File: src/rtl/timer_bank.sv
// rtl/timer_bank.sv - bank of NUM_CH independent prescaled down-counting timers
// Ports:
//   clk        : clock
//   reset      : synchronous, active-high reset
//   addr       : word address, [CH_BITS+1:2] channel, [1:0] register
//   we         : register write strobe
//   write_data : register write data
//   read_data  : combinational read of the addressed register
//   irq        : per-channel interrupt, PEND & IM
module timer_bank #(
  parameter int NUM_CH    = 2,
  parameter int CNT_WIDTH = 32,
  parameter int CH_BITS   = (NUM_CH > 1) ? $clog2(NUM_CH) : 1
) (
  input  logic               clk,
  input  logic               reset,
  input  logic [CH_BITS+1:0] addr,
  input  logic               we,
  input  logic [31:0]        write_data,
  output logic [31:0]        read_data,
  output logic [NUM_CH-1:0]  irq
);

  localparam logic [1:0] REG_CTRL     = 2'd0;
  localparam logic [1:0] REG_PRESET   = 2'd1;
  localparam logic [1:0] REG_COUNT    = 2'd2;
  localparam logic [1:0] REG_PRESCALE = 2'd3;

  // S_PAUSE is the idle state entered by disabling mid-count; a later EN=1
  // write resumes counting from the frozen value instead of reloading.
  typedef enum logic [1:0] {S_IDLE, S_LOAD, S_CNT, S_PAUSE} state_e;

  state_e                              state_q [NUM_CH];
  state_e                              state_d [NUM_CH];
  logic [NUM_CH-1:0]                   en_q, en_d;
  logic [NUM_CH-1:0][1:0]              mode_q, mode_d;
  logic [NUM_CH-1:0]                   im_q, im_d;
  logic [NUM_CH-1:0]                   pend_q, pend_d;
  logic [NUM_CH-1:0][CNT_WIDTH-1:0]    preset_q, preset_d;
  logic [NUM_CH-1:0][CNT_WIDTH-1:0]    count_q, count_d;
  logic [NUM_CH-1:0][CNT_WIDTH-1:0]    prescale_q, prescale_d;
  logic [NUM_CH-1:0][CNT_WIDTH-1:0]    pcnt_q, pcnt_d;

  logic [NUM_CH-1:0]                   ch_wr;
  logic [NUM_CH-1:0]                   expire;

  // Channel indices >= NUM_CH never match, so out-of-range writes are dropped
  // and out-of-range reads fall through to zero.
  always_comb begin
    ch_wr  = '0;
    expire = '0;
    for (int c = 0; c < NUM_CH; c++) begin
      ch_wr[c]  = we && (addr[CH_BITS+1:2] == CH_BITS'(c));
      // Expiry waits for a prescaler tick with COUNT already at zero.
      expire[c] = (state_q[c] == S_CNT) && (pcnt_q[c] == prescale_q[c]) &&
                  (count_q[c] == '0);
    end
  end

  always_comb begin
    en_d       = en_q;
    mode_d     = mode_q;
    im_d       = im_q;
    pend_d     = pend_q;
    preset_d   = preset_q;
    count_d    = count_q;
    prescale_d = prescale_q;
    pcnt_d     = pcnt_q;
    for (int c = 0; c < NUM_CH; c++) begin
      state_d[c] = state_q[c];

      case (state_q[c])
        S_LOAD: begin
          count_d[c] = preset_q[c];
          pcnt_d[c]  = '0;
          state_d[c] = S_CNT;
        end
        S_CNT: begin
          if (pcnt_q[c] == prescale_q[c]) begin
            pcnt_d[c] = '0;
            if (count_q[c] != '0) count_d[c] = count_q[c] - 1'b1;
          end else begin
            pcnt_d[c] = pcnt_q[c] + 1'b1;
          end
        end
        default: ;
      endcase

      if (expire[c]) begin
        pend_d[c] = 1'b1;
        if (mode_q[c] == 2'b01) begin
          state_d[c] = S_LOAD;
        end else begin
          en_d[c]    = 1'b0;
          state_d[c] = S_IDLE;
        end
      end

      if (ch_wr[c]) begin
        case (addr[1:0])
          REG_CTRL: begin
            mode_d[c] = write_data[2:1];
            im_d[c]   = write_data[3];
            // Write-1-to-clear loses against a same-cycle expiry.
            if (write_data[4]) pend_d[c] = expire[c];
            if (!write_data[0]) begin
              en_d[c]    = 1'b0;
              count_d[c] = count_q[c];
              pcnt_d[c]  = pcnt_q[c];
              state_d[c] = ((state_q[c] == S_CNT && !expire[c]) ||
                            state_q[c] == S_PAUSE) ? S_PAUSE : S_IDLE;
            end else if (write_data[5] || state_q[c] == S_IDLE) begin
              en_d[c]    = 1'b1;
              state_d[c] = S_LOAD;
            end else if (state_q[c] == S_PAUSE) begin
              en_d[c]    = 1'b1;
              state_d[c] = S_CNT;
            end
          end
          REG_PRESET:   preset_d[c]   = write_data[CNT_WIDTH-1:0];
          REG_PRESCALE: prescale_d[c] = write_data[CNT_WIDTH-1:0];
          default: ;
        endcase
      end
    end
  end

  always_ff @(posedge clk) begin
    if (reset) begin
      en_q       <= '0;
      mode_q     <= '0;
      im_q       <= '0;
      pend_q     <= '0;
      preset_q   <= '0;
      count_q    <= '0;
      prescale_q <= '0;
      pcnt_q     <= '0;
      for (int c = 0; c < NUM_CH; c++) state_q[c] <= S_IDLE;
    end else begin
      en_q       <= en_d;
      mode_q     <= mode_d;
      im_q       <= im_d;
      pend_q     <= pend_d;
      preset_q   <= preset_d;
      count_q    <= count_d;
      prescale_q <= prescale_d;
      pcnt_q     <= pcnt_d;
      for (int c = 0; c < NUM_CH; c++) state_q[c] <= state_d[c];
    end
  end

  always_comb begin
    read_data = '0;
    for (int c = 0; c < NUM_CH; c++) begin
      if (addr[CH_BITS+1:2] == CH_BITS'(c)) begin
        case (addr[1:0])
          REG_CTRL:     read_data = {27'd0, pend_q[c], im_q[c], mode_q[c], en_q[c]};
          REG_PRESET:   read_data = 32'(preset_q[c]);
          REG_COUNT:    read_data = 32'(count_q[c]);
          REG_PRESCALE: read_data = 32'(prescale_q[c]);
          default:      read_data = '0;
        endcase
      end
    end
  end

  assign irq = pend_q & im_q;

  generate
    if (CNT_WIDTH < 32) begin : g_unused_wd
      logic unused_wd_hi;
      assign unused_wd_hi = ^write_data[31:CNT_WIDTH];
    end
  endgenerate

endmodule

File: config.mk
export PLATFORM = ihp-sg13g2
export DESIGN_NAME = timer_bank
export DESIGN_NICKNAME = d
export VERILOG_FILES = /design/src/rtl/timer_bank.sv
export SDC_FILE = /design/constraint.sdc
export NUM_CORES = 1
export LEC_CHECK = 0
export BUFFER_PORTS_ARGS = -buffer_cell sg13g2_buf_2
export CAP_MARGIN = 10
export CORE_MARGIN = 25
export CORE_UTILIZATION = 50
export DETAILED_ROUTE_END_ITERATION = 6
export GPL_ROUTABILITY_DRIVEN = 0
export GPL_TIMING_DRIVEN = 0
export PLACE_DENSITY = 0.74
export SYNTH_ARGS = -nofsm -noshare
export SYNTH_HDL_FRONTEND = slang
export SYNTH_SLANG_ARGS = --single-unit
export TNS_END_PERCENT = 20
File: constraint.sdc
create_clock -name clk -period 4.65 [get_ports clk]
set_input_delay 0.2325 -clock clk [delete_from_list [all_inputs] [get_ports clk]]
set_output_delay 0.2325 -clock clk [all_outputs]
set_load 0.05 [all_outputs]
==> impl_metrics.csv, run 1 <==
group,metric,value,unit
setup_path,slowest_stage,"nor4_1",
setup_path,critPathLaunchType,"flop",
clock_network,cts_made_buffers,43,
layout,syn2layout_area_growth,17.98,%
floorplan,dieArea,87130,sq um
clock_network,cts_tree,"done",
global_routing,grt-ovfl-total,0,
layout,nets,2531,
clock_network,cts.sinks,270,
sta,tightest_slew,0.4638,ns
floorplan,num_io_pins,72,
job,drv_cap,0,
pwr,power_leakage,1.656,uW
logic_synthesis,syn_area,30060,sq um
clock_network,insertion_delay,0.32,ns
placement,dpl-instance-area,33420,sq um
clock_network,cts_setup_buffers,0,
sta,min_period,2.503,ns
logic_synthesis,ys_types,35,
clock_network,path_clk_slew,0.03,ns
sta,whs,0.1205,ns
sta,max_freq,399.5,MHz
sta,finalMaxSlewViolations,0,
hold_path,hold_path.class,"in -> reg",
pwr,ir_drop,4.619,mV
floorplan,fp-row-count,64,
setup_path,reg2regPathDepth,13,
placement,post-place-ws,2.230,ns
routing,drt_iter0_drc,1555,
floorplan,n_tap_cell,0,
layout,final_cell_mix,"nand2_1 (360), buf_1 (305), a21oi_1 (276)",
sta,drv_fanout,0,
global_routing,antenna_found_initial,0,
routing,vias,16270,
setup_path,arrival,2.68,ns
clock_network,htree_levels,3,
sta,finalCritPeriodShare,53.83,%
routing,drc,0,
routing,wl_per_cell,33.65,microns
global_routing,grt_max_degree,9,
setup_path,crit_type,"reg -> reg",
logic_synthesis,synth.ff_latch_count,270,
layout,layout_commonest_cell,"nand2_1",
run_status,status,"complete, no violations",
routing,wl,84.07,mm
clock_network,cts.repair.resized,0,
setup_path,worstPathCellList,"buf_2, nor4_1, nand4_1, buf_2, nor4_1, a21oi_1, nand2_1, buf_8, buf_1, buf_8, buf_1, o21ai_1, a21oi_1",
logic_synthesis,synthCells,1999,
setup_path,crit_path_max_fanout,8,
layout,drive_above_1_share,8.046,%
floorplan,start_util,50.85,%
placement,port_buffers,61,
routing,antenna_left,0,
sta,slew_headroom,81.50,%
setup_path,critPathRequiredTime,4.83,ns
sta,rsz0062_at_grt,"false",
floorplan,die_w,295.2,microns
sta,setup_violations,0,
pwr,power.density,163.0,nW/um^2
setup_path,endpoint_kind,"flop",
logic_synthesis,synth_warnings,1,
global_routing,grt_pass1_vias,15550,
layout,num_antenna_cells,0,
sta,tns,0,ns
routing,dr.pass1.iters,5,
sta,fin_ws,2.147,ns
floorplan,die_y,295.2,microns
placement,hpwlAfterDp,68.22,mm
logic_synthesis,synth_seq_area_share,44.01,%
logic_synthesis,syn_area_per_cell,15.04,sq um
global_routing,grt_first_pass_wirelength,122.1,mm
setup_path,slowest_delay,0.41,ns
sta,fin_worst_skew,0.01327,ns
global_routing,grt_usage,12.57,%
floorplan,core_area,59110,sq um
clock_network,cts-root-buf,"buf_8",
clock_network,cts_buffer_depth,3,
routing,post_drt_via_cell_ratio,6.513,
logic_synthesis,ys.flop_type,"dfrbpq_1",
clock_network,ctsHoldBuffers,0,
hold_path,hold_depth,3,
sta,finalHoldViolCount,0,
layout,final_area,35460,sq um
==> per-layer routing <==
metal   wire length, microns  global-route usage, %
Metal5                   840                 0.3504
Metal4                  7542                  1.338
Metal3                 38520                  20.70
Metal2                 37160                  28.79
==> registers in the layout (all words and copies together), names as in the netlist <==
name,count
count_q,64
pcnt_q,64
prescale_q,64
preset_q,64
mode_q,4
state_q,4
en_q,2
im_q,2
pend_q,2
==> cells in the mapped netlist (all sizes together), types with 24 or more instances <==
cell	instances	area share (%)
dfrbpq	270	44
nor4	32	1.3
a221oi	38	1.8
mux2	74	4.5
nand4	33	1.2
nor2	129	3.1
xor2	64	3.1
nand2	360	8.7
a22oi	46	1.7
o21ai	104	3.1
inv	24	0.43
nand2b	44	1.3
xnor2	40	1.9
nor3	27	0.84
buf	268	7.8
nand3	43	1.3
and2	39	1.2
a21oi	276	8.3
==> worst max-delay path, delay by kind of cell, from the launching register on <==
family                 cells  cell delay (ns)
and+or+nand+nor            4             0.92
buffers and inverters      6             0.89
AOI/OAI and AO/OA          3             0.40
DFF                        1             0.17
==> cell type report <==
| cell class | instances | area, sq um |
|---|---|---|
| Fill cell | 3169 | 23650 |
| Sequential cell | 270 | 13230 |
| Multi-Input combinational cell | 1436 | 14350 |
| Buffer | 268 | 2341 |
| Clock buffer | 49 | 2027 |
| Timing Repair Buffer | 180 | 1417 |
| Inverter | 24 | 130.6 |
| Clock inverter | 1 | 7.258 |
| Tie cell | 270 | 1960 |
==> report_power, final <==
| group | internal [uW] | switching [uW] |
|---|---|---|
| registers | 3190 | 19.0 |
| logic | 139 | 304 |
| clock network | 1390 | 744 |
==> path summary, 6_finish.rpt <==
check        slack [ns]      startpoint            to
min                0.12  write_data[30]  preset_q[62]
max reg2reg        2.15     count_q[42]   count_q[55]
max                2.15     count_q[42]   count_q[55]
min reg2reg        0.31    preset_q[19]  preset_q[19]
==> per-stage QoR <==
stage               instances  power (uW)  utilization [%]
finish                   2498        5781            59.99
global route             2498        5893            59.99
CTS                      2498        5752            59.99
detailed placement       2448        3656            56.55
global placement         2329        3623            55.09
floorplan                2268        3487                -
==> kinds of logic after synthesis <==
| kind of cell | share of synthesized area (%) |
|---|---|
| other | 0.02415 |
| and+or+nand+nor | 21.34 |
| DFF | 44.01 |
| muxes | 5.735 |
| AOI/OAI and AO/OA | 15.64 |
| xor gates and xnor gates | 5.023 |
| buffers and inverters | 8.223 |
No activity file was read; power rests on OpenSTA's default activity.
==> run 2: changes to the inputs <==
- ABC_AREA: unset -> 1
- PLACE_DENSITY: 0.74 -> 0.77
- clock period: 4.65 -> 2.3 ns (I/O delays scaled with it)
==> run 2 against run 1 <==
Via count rose by 2.6%. The flow now finishes with violations (setup timing). Sequential cell count is the same. Combinational power increased to 2.8 times the previous value. Clock power rose by 100%. Critical path type unchanged. Die area is 4.1% lower. Wire length is 1.5% lower. Critical endpoint unchanged. Sequential share of layout area is essentially flat.
==> impl_metrics.csv, run 2 <==
group,metric,value,unit
clock_network,cts.sinks,270,
sta,min_period,2.706,ns
sta,rsz0062_at_grt,"true",
placement,dp.cells,2447,
layout,final_area,35510,sq um
layout,num_antenna_cells,0,
logic_synthesis,synth_warnings,1,
run_status,status,"finished with violations",
logic_synthesis,synth.ff_latch_count,270,
clock_network,insertion_delay,0.31,ns
sta,fin_worst_skew,0.004318,ns
setup_path,arrival,2.89,ns
sta,tightest_slew,0.4478,ns
logic_synthesis,ys_types,34,
layout,nets,2630,
global_routing,grt-ovfl-total,0,
pwr,switching_share,19.40,%
routing,antenna_left,0,
floorplan,core_area,55910,sq um
setup_path,critPathLaunchType,"flop",
floorplan,die_y,289.1,microns
logic_synthesis,synth_xor_area_share,3.709,%
setup_path,endpoint_kind,"flop",
clock_network,cts_buffer_depth,3,
floorplan,die_w,289.1,microns
routing,wl_per_cell,31.87,microns
layout,layout.cells.non_filler,2597,
logic_synthesis,synth_seq_area_share,46.30,%
pwr,power_leakage,1.490,uW
setup_path,r2r_slack,-0.41,ns
sta,setup_violations,81,
sta,tns,-24.73,ns
routing,vias,16690,
setup_path,slowest_delay,0.19,ns
pwr,p_sw,2344,uW
layout,syn2layout_area_growth,24.28,%
hold_path,hold_path.class,"in -> reg",
placement,dpl-instance-area,31950,sq um
routing,dr.pass1.iters,5,
layout,layout_commonest_cell,"buf_1",
floorplan,dieArea,83550,sq um
logic_synthesis,synth_area_leaders,"dfrbpq_1 (46%), a21oi_1 (9.6%), o21ai_1 (7.1%), inv_1 (4.8%), nor2_1 (4.7%)",
sta,drv_fanout,0,
sta,max_freq,369.5,MHz
setup_path,crit_path_max_fanout,8,
logic_synthesis,synth_common_cells,"a21oi_1 (301), dfrbpq_1 (270), inv_1 (253)",
routing,post_drt_via_cell_ratio,6.428,
logic_synthesis,synthCells,1998,
floorplan,start_util,51.11,%
clock_network,htree_levels,3,
sta,fin_ws,-0.4064,ns
global_routing,grt_max_degree,9,
routing,drt_iter0_drc,1644,
setup_path,critPathRequiredTime,2.49,ns
global_routing,grt_usage,12.43,%
global_routing,antenna_found_initial,0,
global_routing,grt_pass1_vias,15050,
placement,hpwlAfterDp,65.36,mm
pwr,p_int,9737,uW
floorplan,n_tap_cell,0,
logic_synthesis,synth_top_area_share,46.30,%
routing,wl,82.77,mm
sta,slew_headroom,82.14,%
sta,finalMaxSlewViolations,0,
floorplan,num_io_pins,72,
logic_synthesis,syn_area,28570,sq um
logic_synthesis,synthMuxAreaShare,0,%
logic_synthesis,synth_comb_area_leader,"compound AO/OA/AOI/OAI gates",
pwr,pwr-share-clk,35.4,%
layout,final_cell_mix,"buf_1 (340), a21oi_1 (282), tiehi (270)",
job,drv_cap,0,
floorplan,fp-row-count,62,
clock_network,cts_made_buffers,43,
clock_network,path_clk_slew,0.03,ns
setup_path,crit_type,"reg -> reg",
setup_path,crit_buf_inv,6,
logic_synthesis,syn_area_per_cell,14.30,sq um
pwr,comb_power_share,10.2,%
clock_network,cts_tree,"done",
layout,drive_above_1_share,12.01,%
logic_synthesis,synth-simple-area-share,15.80,%
sta,finalHoldViolCount,0,
global_routing,grt_first_pass_wirelength,118.8,mm
setup_path,slowest_stage,"dfrbpq_2",
logic_synthesis,yosysTopAreaCell,"dfrbpq_1",
placement,post-place-ws,-1.088,ns
setup_path,worstPathCellList,"nor2_2, nand2_2, nor2_2, nand2_2, nor2_2, nand2_2, nor2_2, nand3_1, buf_4, nor3_2, nand4_1, buf_2, nor3_2, nand4_1, buf_4, nor3_2, nand3_1, nor2b_1, nor2b_2, buf_8, buf_16, buf_16, a21oi_2, and2_1",
routing,drc,0,
logic_synthesis,synth_compound_area_share,22.89,%
pwr,p_seq_share,54.4,%
placement,port_buffers,65,
setup_path,cp_common_cell,"nor2_2",
pwr,ir_drop,6.198,mV
setup_path,crit_family,"simple AND/OR/NAND/NOR gates",
clock_network,cts-root-buf,"buf_8",
logic_synthesis,ys.flop_type,"dfrbpq_1",
run_status,violations,"setup timing",
sta,finalCritPeriodShare,117.7,%
pwr,power.density,340.2,nW/um^2
layout,final_core_util,63.52,%
logic_synthesis,synth.most_common_cell,"a21oi_1",
run 2: changes by cell type in the layout (fill, tap and decap cells not counted), sizes merged, moves of 21 or more:
| cell | delta |
|---|---|
| nor3 | +37 |
| nor2 | +70 |
| buf | +21 |
| and2 | -30 |
| a22oi | +71 |
| nand2 | -229 |
| o21ai | +121 |
| a21oi | +43 |
| xor2 | -34 |
| mux2 | -74 |
| inv | +232 |
| a221oi | -26 |
| nand2b | -27 |
run 2: through the flow:
step | hold WS, ns | power, uW
floorplan | 0.2145 | 7262
global placement | 0.2870 | 7564
detailed placement | 0.2935 | 7642
CTS | 0.005451 | 11970
global route | 0.01215 | 12340
finish | 0.04161 | 12080
run 2: kinds of logic after synthesis:
kind of cell | count (synthesis)
flip-flops | 270
AND/OR/NAND/NOR | 528
XOR/XNOR | 73
AO/OA/AOI/OAI | 678
buffers and inverters | 448
other | 1
run 2: worst min-delay path, delay by kind of cell:
kind | cells | cell delay, ns
buffers and inverters | 2 | 0.14
AOI/OAI and AO/OA | 1 | 0.05
run 2: final timing paths:
| kind | start | end | depth (start not counted) |
|---|---|---|---|
| hold reg to reg | preset_q[63] | preset_q[63] | 2 |
| hold / removal | write_data[6] | prescale_q[38] | 3 |
| setup reg to reg | count_q[33] | count_q[55] | 24 |
| setup / recovery | count_q[33] | count_q[55] | 24 |
run 2: what timing repair did:
action	in CTS	in global routing
resized for setup	60	75
setup endpoints to repair	96	110
gates cloned	0	0
setup buffers	78	42
hold buffers	3	0
hold endpoints to repair	3	0
pin swaps	28	36
run 2: power groups by stage:
stage	Combinational, uW	Clock, uW	Sequential, uW
floorplan	662	0	6600
global placement	942	0	6620
detailed placement	1020	0	6630
CTS	1120	4270	6570
global route	1310	4440	6580
finish	1230	4280	6580
run 2: layer usage:
layer | wire length, microns | track usage (%)
Metal2 | 38040 | 30.87
Metal3 | 34080 | 18.57
Metal4 | 10260 | 1.679
Metal5 | 394 | 0
run 2: area by class of cell:
type / instances / area (sq um)
Sequential cell: 270 / 13240
Fill cell: 2814 / 20400
Buffer: 188 / 1822
Tie cell: 270 / 1960
Clock inverter: 1 / 7.258
Clock buffer: 49 / 2027
Multi-Input combinational cell: 1279 / 12360
Timing Repair Buffer: 284 / 2687
Inverter: 256 / 1413
